==> src/rtl/dmem_arb_pkg.sv <==
// Shared types and default constants for the data-memory arbiter.
// Arbitration mode is selected in the top and selector by DMEM_ARB_RR_EN.
package dmem_arb_pkg;

    typedef enum logic [1:0] {
        ST_IDLE = 2'd0,
        ST_OWN0 = 2'd1,
        ST_OWN1 = 2'd2
    } arb_state_e;

    typedef logic mst_id_t;

    localparam mst_id_t MST0 = 1'b0;
    localparam mst_id_t MST1 = 1'b1;

    localparam int DEF_MAX_BURST    = 8;
    localparam int DEF_STARVE_LIMIT = 16;

endpackage

==> src/rtl/dmem_arb_sel.sv <==
// Combinational winner selection for the two dmem masters.
// DMEM_ARB_RR_EN selects round-robin ties; otherwise fixed priority with starvation escape.
module dmem_arb_sel
    import dmem_arb_pkg::*;
(
    input  logic    m0_req,
    input  logic    m1_req,
    input  logic    lock_hold,
    input  mst_id_t owner,
    input  logic    burst_done,
`ifdef DMEM_ARB_RR_EN
    input  mst_id_t last_gnt,
`else
    input  logic    starve_hit,
`endif
    output logic    gnt_vld,
    output mst_id_t gnt_id
);

    logic other_req;
    logic tie_m1;

    always_comb begin
        other_req = (owner == MST0) ? m1_req : m0_req;
`ifdef DMEM_ARB_RR_EN
        tie_m1    = (last_gnt == MST0);
`else
        tie_m1    = starve_hit;
`endif
        gnt_vld   = m0_req | m1_req;
        gnt_id    = MST0;
        // A locked owner keeps the port unless its burst quota ran out while the other waits.
        if (lock_hold) begin
            gnt_id = (burst_done && other_req) ? ~owner : owner;
        end else if (m0_req && m1_req) begin
            gnt_id = tie_m1 ? MST1 : MST0;
        end else if (m1_req) begin
            gnt_id = MST1;
        end
    end

endmodule

==> src/rtl/dmem_arbiter.sv <==
// Two-master arbiter for the single-port data memory with locked bursts and 1-cycle read return.
// Define DMEM_ARB_RR_EN for round-robin ties; default is M0 priority with an M1 starvation escape.
module dmem_arbiter
    import dmem_arb_pkg::*;
#(
    parameter int AW           = 32,
    parameter int DW           = 32,
    parameter int MAX_BURST    = DEF_MAX_BURST,
    parameter int STARVE_LIMIT = DEF_STARVE_LIMIT
) (
    input  logic          clk,
    input  logic          rst,
    input  logic          m0_req,
    input  logic          m1_req,
    input  logic          m0_we,
    input  logic          m1_we,
    input  logic          m0_lock,
    input  logic          m1_lock,
    input  logic [AW-1:0] m0_addr,
    input  logic [AW-1:0] m1_addr,
    input  logic [DW-1:0] m0_wdata,
    input  logic [DW-1:0] m1_wdata,
    output logic          m0_gnt,
    output logic          m1_gnt,
    output logic          m0_rvalid,
    output logic          m1_rvalid,
    output logic [DW-1:0] m0_rdata,
    output logic [DW-1:0] m1_rdata,
    output logic          mem_we,
    output logic [AW-1:0] mem_addr,
    output logic [DW-1:0] mem_wdata,
    input  logic [DW-1:0] mem_rdata
);

    localparam logic [1:0] IDLE = ST_IDLE;
    localparam logic [1:0] OWN0 = ST_OWN0;
    localparam logic [1:0] OWN1 = ST_OWN1;

    localparam int            BW       = $clog2(MAX_BURST + 1);
    localparam logic [BW-1:0] BEAT_MAX = BW'(MAX_BURST);

    logic [1:0]    state;
    logic          lock_r;
    logic [BW-1:0] beat_cnt;
    logic [BW-1:0] beat_next;
    logic          resp_vld_p1;
    mst_id_t       resp_id_p1;

    mst_id_t       owner;
    logic          lock_hold;
    logic          gnt_vld;
    mst_id_t       gnt_id;
    logic          gnt_lock;

`ifdef DMEM_ARB_RR_EN
    mst_id_t       last_gnt;
`else
    localparam int            SW         = $clog2(STARVE_LIMIT + 1);
    localparam logic [SW-1:0] STARVE_MAX = SW'(STARVE_LIMIT);
    logic [SW-1:0] starve_cnt;
`endif

    assign owner     = (state == OWN1) ? MST1 : MST0;
    assign lock_hold = lock_r && (state != IDLE) && ((owner == MST1) ? m1_req : m0_req);

    dmem_arb_sel u_sel (
        .m0_req     (m0_req),
        .m1_req     (m1_req),
        .lock_hold  (lock_hold),
        .owner      (owner),
        .burst_done (beat_cnt == BEAT_MAX),
`ifdef DMEM_ARB_RR_EN
        .last_gnt   (last_gnt),
`else
        .starve_hit (starve_cnt == STARVE_MAX),
`endif
        .gnt_vld    (gnt_vld),
        .gnt_id     (gnt_id)
    );

    // Grant and memory-side mux: zero when nobody owns the port this cycle.
    always_comb begin
        m0_gnt    = gnt_vld && (gnt_id == MST0);
        m1_gnt    = gnt_vld && (gnt_id == MST1);
        mem_we    = 1'b0;
        mem_addr  = '0;
        mem_wdata = '0;
        gnt_lock  = 1'b0;
        if (m0_gnt) begin
            mem_we    = m0_we;
            mem_addr  = m0_addr;
            mem_wdata = m0_wdata;
            gnt_lock  = m0_lock;
        end else if (m1_gnt) begin
            mem_we    = m1_we;
            mem_addr  = m1_addr;
            mem_wdata = m1_wdata;
            gnt_lock  = m1_lock;
        end
    end

    // The first locked beat of a burst counts as one; held beats extend it up to the quota.
    always_comb begin
        beat_next = '0;
        if (gnt_vld && gnt_lock) begin
            if (lock_hold && (gnt_id == owner)) begin
                beat_next = (beat_cnt == BEAT_MAX) ? beat_cnt : beat_cnt + 1'b1;
            end else begin
                beat_next = BW'(1);
            end
        end
    end

    always_ff @(posedge clk or posedge rst) begin
        if (rst) begin
            state       <= IDLE;
            lock_r      <= 1'b0;
            beat_cnt    <= '0;
            resp_vld_p1 <= 1'b0;
            resp_id_p1  <= MST0;
`ifdef DMEM_ARB_RR_EN
            last_gnt    <= MST1;
`else
            starve_cnt  <= '0;
`endif
        end else begin
            state       <= !gnt_vld ? IDLE : ((gnt_id == MST1) ? OWN1 : OWN0);
            lock_r      <= gnt_vld && gnt_lock;
            beat_cnt    <= beat_next;
            // stage p1: read response is tagged with the master granted in p0
            resp_vld_p1 <= gnt_vld && !mem_we;
            resp_id_p1  <= gnt_id;
`ifdef DMEM_ARB_RR_EN
            if (gnt_vld) begin
                last_gnt <= gnt_id;
            end
`else
            if (m1_gnt) begin
                starve_cnt <= '0;
            end else if (m1_req && (starve_cnt != STARVE_MAX)) begin
                starve_cnt <= starve_cnt + 1'b1;
            end
`endif
        end
    end

    assign m0_rvalid = resp_vld_p1 && (resp_id_p1 == MST0);
    assign m1_rvalid = resp_vld_p1 && (resp_id_p1 == MST1);
    assign m0_rdata  = m0_rvalid ? mem_rdata : '0;
    assign m1_rdata  = m1_rvalid ? mem_rdata : '0;

endmodule

==> config.mk <==
export PLATFORM = asap7
export DESIGN_NAME = dmem_arbiter
export DESIGN_NICKNAME = d
export VERILOG_FILES = /design/src/rtl/dmem_arb_pkg.sv /design/src/rtl/dmem_arb_sel.sv /design/src/rtl/dmem_arbiter.sv
export SDC_FILE = /design/constraint.sdc
export NUM_CORES = 1
export LEC_CHECK = 0
export ABC_CLOCK_PERIOD_IN_PS = 360
export BUFFER_PORTS_ARGS = -buffer_cell BUFx2_ASAP7_75t_R
export CAP_MARGIN = 10
export CORE_ASPECT_RATIO = 0.5
export CORE_MARGIN = 1
export CORE_UTILIZATION = 36
export CORNER = TC
export CTS_BUF_LIST = BUFx4_ASAP7_75t_R BUFx8_ASAP7_75t_R
export DETAILED_ROUTE_END_ITERATION = 8
export PLACE_DENSITY = 0.84
export SETUP_SLACK_MARGIN = 2.0
export SLEW_MARGIN = 20
export SYNTH_ARGS = -nofsm -noshare
export SYNTH_HDL_FRONTEND = slang
export SYNTH_SLANG_ARGS = --single-unit
==> constraint.sdc <==
# times in ps, capacitances in fF
create_clock -name clk -period 360 [get_ports clk]
set_input_delay 36 -clock clk [delete_from_list [all_inputs] [get_ports clk]]
set_output_delay 36 -clock clk [all_outputs]
set_load 10 [all_outputs]
# After elaboration in Yosys (flattened, before gate mapping)
# Cells that the tools add are included.
# word_totals
reg_bits	14
output_inout_bits	133
word_cells	58
# op_classes
add_sub_neg	2
eq_ne	6
muxes	25
bitwise_logic	4
n_reduce_logical	15
# ops
operator	n
$mux 32	6
$logic_and 1x1->1	12
$mux 1	12
$mux 4	3
$mux 5	2
$add 5x1->5 const B	1
$eq 5x5->1 const B	1
$ne 5x5->1 const B	1
$add 4x1->4 const B	1
$eq 4x4->1 const B	1
$mux 2	2
$reduce_bool 2->1	2
$ne 3x3->1 const B	1
$not 1->1	3
$eq 2x2->1 const B	1
$eq 1x1->1	1
$logic_not 1->1	1
$or 1x1->1	1

# Depth between registers and ports, before layout
# logic_depth
depth_word	11
ltp_mapped	8
depth_no_buf	6

# By module
# From an unflattened synthesis, not the netlist that was laid out.
# unflattened
hier_cells	370
area_unflattened_um2	35.925
# by_module_without_submodules
module	instances	cells_each	area_each_um2	seq_area_each_um2
dmem_arbiter	1	361	35.225	5.307
dmem_arb_sel	1	9	0.700	0.000

# Least setup slack after synthesis
# Ideal clock, no wire load.
# synth_timing
kind	flip-flop to output port
start	register beat_cnt[0]
end	output port mem_wdata[22]
arrival_ps	312.9
path_slack_ps	11.1
path_stages_with_launch	7
path_buffers	1
path_cell_list	DFFASRHQNx1 AND2x2 AND3x4 AND4x1 OA31x2 BUFx3 AO22x1
# synth_via
elab_chain_len	7
word_cells_on_any_way	9
# synth_rtl
element	line	source
start, declared	dmem_arbiter.sv:44	logic [BW-1:0] beat_cnt;
start signal, assigned	dmem_arbiter.sv:129	beat_cnt <= beat_next;
$eq 4x4->1	dmem_arbiter.sv:71	.burst_done (beat_cnt == BEAT_MAX),
$logic_and 1x1->1	dmem_arb_sel.sv:34	gnt_id = (burst_done && other_req) ? ~owner : owner;
$mux 1	dmem_arb_sel.sv:34	
$mux 1	dmem_arb_sel.sv:33	if (lock_hold) begin
$not 1->1	dmem_arbiter.sv:83	m0_gnt = gnt_vld && (gnt_id == MST0);
$logic_and 1x1->1	dmem_arbiter.sv:83	
named net m0_gnt	dmem_arbiter.sv:23	output logic m0_gnt,
$mux 32	dmem_arbiter.sv:89	if (m0_gnt) begin
end, declared	dmem_arbiter.sv:31	output logic [DW-1:0] mem_wdata,
# The timed path passes the listed nets, and every way through them passes these cells.

# Worst setup path in the final report
# layout_timing
start	register beat_cnt[2]
end	output port mem_wdata[8]
# layout_via
elab_chain_len	7
word_cells_on_any_way	9
# layout_rtl
element	line
$eq 4x4->1 (*)	dmem_arbiter.sv:71
$logic_and 1x1->1 (*)	dmem_arb_sel.sv:34
$mux 1 (*)	dmem_arb_sel.sv:34
$mux 1 (*)	dmem_arb_sel.sv:33
$logic_and 1x1->1 / $not 1->1 (equally long branches)	dmem_arbiter.sv:84, dmem_arbiter.sv:83
$mux 32 / $logic_and 1x1->1 (equally long branches)	dmem_arbiter.sv:94, dmem_arbiter.sv:83
$mux 32 (*)	dmem_arbiter.sv:89
# Every way passes the cells marked *; elsewhere a longest branch is shown, timed or not.

==> summary.md <==
| Metric | Value |
|---|---|
| Area Overhead vs Synth | `100.2%` |
| Rel. slew slack | `0.6489` |
| Final instance area | `between 60 and 70 sq um` |
| Post-synth top area share | `0.2399` |
| Crit path max-delay cell type | `DFFASRHQNx1` |
| Share of cells above drive strength 1 | `0.8201` |
| Post-Syn Instances | `237` |
| Period Utilization, post-route | `1.064` |
| Placed Cells incl. Taps | `between 500 and 600` |
| Final hold viol count | `0` |
| Cell Area, Placed | `roughly 52 sq um` |
| P_leak | `63.06 nW` |
| Vias in the first global route | `between 4000 and 5000` |
| Cell taking the most area after synthesis | `AO22x2` |
| RSZ-0062 raised after global routing | `true` |
| Final Power | `roughly 0.4 mW` |
| Worst Hold Class | `in2reg` |
| CTS Buf Count | `3` |
| Die area | `127.4 sq um` |
| Final Worst Setup Slack | `-23.15 ps` |
| Register area share after synthesis | `0.1622` |
| FFs w/ async S/R, synth | `1.000` |
| Total core area | `80.48 sq um` |
| Failing checks | `negative setup slack` |
| Synth unique cells | `31` |
| F_max | `2610 MHz` |
| CTS Sinks | `13` |
| Part of the power in registers | `0.096` |
| DRT Pass-1 Iters | `3` |
| Drt initial violations | `62` |
| Initial Util | `0.3775` |
| Drt drc | `0` |
| GRT Total Usage | `0.1398` |
| Final setup fails | `65` |
| Antenna-violating nets left | `0` |
| Gate power share | `0.827` |
| Mean post-synth cell area | `about 0.13 sq um` |
| Setup_tns | `-1232 ps` |
| Area of the mapped netlist | `30.39 sq um` |
| Post-synth top cells | `50 x AO22x2, 39 x AND3x1, 37 x AND2x2` |
| Worst clock skew | `2.109 ps` |
| GRT Residual Overflow | `0` |
| Critical path required time | `324 ps` |
| DIE HEIGHT | `roughly 8.5 um` |
| Crit Path Class | `reg2out` |
| MaxCap Viol Count | `0` |
| Drt via density | `7.086` |
| Placer Congestion | `0.6726` |
| Worst skew pair latency | `50 ps` |
| IO Pins | `301` |
| Ys flop type | `DFFASRHQNx1` |
| Status | `finished, violations left` |
| Nets | `roughly 740` |
| H-tree Lvls | `1` |
| CP Launch Type | `flop` |
| Top cells by area, synth | `AO22x2 24%, DFFASRHQNx1 16%, AND3x1 11%` |
| Diodes inserted | `0` |
| Hpwl dp | `1.251 mm` |
| Largest net degree at the start of global routing | `36` |
| Critical Path Max Stage Delay | `70 ps` |
| WL final | `1.603 mm` |
| Final Max Tran Viols | `0` |
| Non-Filler Instances | `~610` |
| CTS root buf | `BUFx4` |
| Max VDD drop | `2.621 mV` |
| Die width | `14.99 um` |
| Internal | `0.1861 mW` |
| Port buffer count | `300` |
| Clock tree buffer depth | `2` |
| Final core utilization | `0.7558` |
| # rows | `23` |
| Family with the most delay on the worst path | `buffers and inverters` |
| CTS clock-pin slew for the worst setup and hold paths | `~19 ps` |
| Number of buffers and inverters on the critical path | `4` |
| Synth Register Bits | `13` |
| CTS tree | `built` |
| Count leader, synth | `AO22x2` |
| Worst-path maximum fanout | `13` |
| Endpoint class of the critical path | `output port` |
| Clock Power Share | `0.078` |
| PD cells | `6569 mW/mm^2` |
| Crit-path cells | `AND2x2 -> BUFx3 -> AO31x2 -> AO21x2 -> NAND3x2 -> INVx4 -> BUFx6f -> AO22x2 -> BUFx6f` |
| Switching portion of total power | `0.5340` |
| Tmin final | `383.1 ps` |
| Number of synthesis warnings | `1` |
| P_sw | `0.2134 mW` |
| Average wire per standard cell | `2.615 um` |
| Critical Path Most Common Cell | `BUFx6f` |
| Global-route wire length before repair | `roughly 2.2 mm` |
| Vias post-DR | `4344` |
| Slew @ Worst Pin | `about 110 ps` |
| Worst EP arrival | `between 300 and 400 ps` |
| Fill cells | `about 390` |
[repair_timing]
item,in CTS,in global routing
endpoints found under the hold margin,1,0
setup buffers,12,2
cloned,5,1
resized for setup,219,24
pin swaps,6,3
setup endpoints to repair,68,99
hold buffers,1,0
[cells in the final DEF (no fill, tap or decap), types with 4 or more instances in the layout]
cell and instances:
AO21x1 4, BUFx12f 4, BUFx6f 75, INVx1 8, TIEHIx1 13, BUFx2 234, AO22x2 64, OA21x2 5
BUFx3 23, BUFx4 4, NAND2x1 4, OR3x1 5, AND3x1 38, AND2x2 37, AND4x1 6, DFFASRHQNx1 13
OAI21x1 5, INVx2 4
[cell families after synthesis]
family,count (synthesis),synth area share
AO/OA/AOI/OAI,85,0.3882
XOR/XNOR,4,0.02111
buffers and inverters,37,0.1320
flip-flops,13,0.1622
other,1,0.001440
AND/OR/NAND/NOR,97,0.2951
[stage by stage]
step                hold slack (ps)  setup WS [ps]
floorplan                     37.10          11.06
global placement              55.09          20.20
detailed placement            55.76          15.19
CTS                           6.550         -16.34
global route                  6.049         -28.15
finish                        7.056         -23.15
[area by class of cell]
cell class,count,area (sq um),share of cell area
Sequential cell,13,4.928,0.08102
Inverter,12,0.6124,0.01007
Tie cell,13,0.5686,0.009348
Clock inverter,1,0.05832,0.0009588
Timing Repair Buffer,339,31.39,0.5161
Multi-Input combinational cell,186,21.62,0.3555
Clock buffer,3,0.3062,0.005034
Tap cell,46,1.341,0.02205
[sequential cells by signal (all words and copies together) (netlist names)]
name         count
beat_cnt         4
lock_r           1
resp_id_p1       1
resp_vld_p1      1
starve_cnt       5
state            1
[metal layers]
layer	up-vias	track usage	wire length, um
M7	-	0	0
M6	0	0	0
M5	0	0.1012	254
M4	253	0.06556	218
M3	498	0.2737	676
M2	2053	0.2519	453
M1	1540	-	-
[worst register-to-register path, delay by kind of cell, from the launching register on]
kind	cells	stage delay, ps
AOI/OAI and AO/OA	3	80
buffers and inverters	3	62
DFF	1	70
and+or+nand+nor	2	53
[power groups by stage]
stage,clock network (mW),logic (mW),registers (mW)
6_report,0.0310,0.330,0.0383
5_1_grt,0.0331,0.337,0.0384
4_1_cts,0.0315,0.324,0.0381
3_5_place_dp,0,0.277,0.0396
3_3_place_gp,0,0.277,0.0394
2_1_floorplan,0,0.202,0.0410
[path summary, 6_finish.rpt]
check                      slack (ps)                   endpoint                       from  cells after the start
max reg2reg                        79  starve_cnt[0]$_DFFE_PP0P_    beat_cnt[2]$_DFFE_PP0P_                      8
min in group asynchronous          10  starve_cnt[4]$_DFFE_PP0P_                        rst                      2
min reg2reg                        85  starve_cnt[1]$_DFFE_PP0P_  starve_cnt[1]$_DFFE_PP0P_                      3
max                               -23               mem_wdata[8]    beat_cnt[2]$_DFFE_PP0P_                      9
min                                 7           lock_r$_DFF_PP0_                    m0_lock                      2
max in group asynchronous         328    beat_cnt[1]$_DFFE_PP0P_                        rst                      2
No activity file was read; power rests on OpenSTA's default activity.
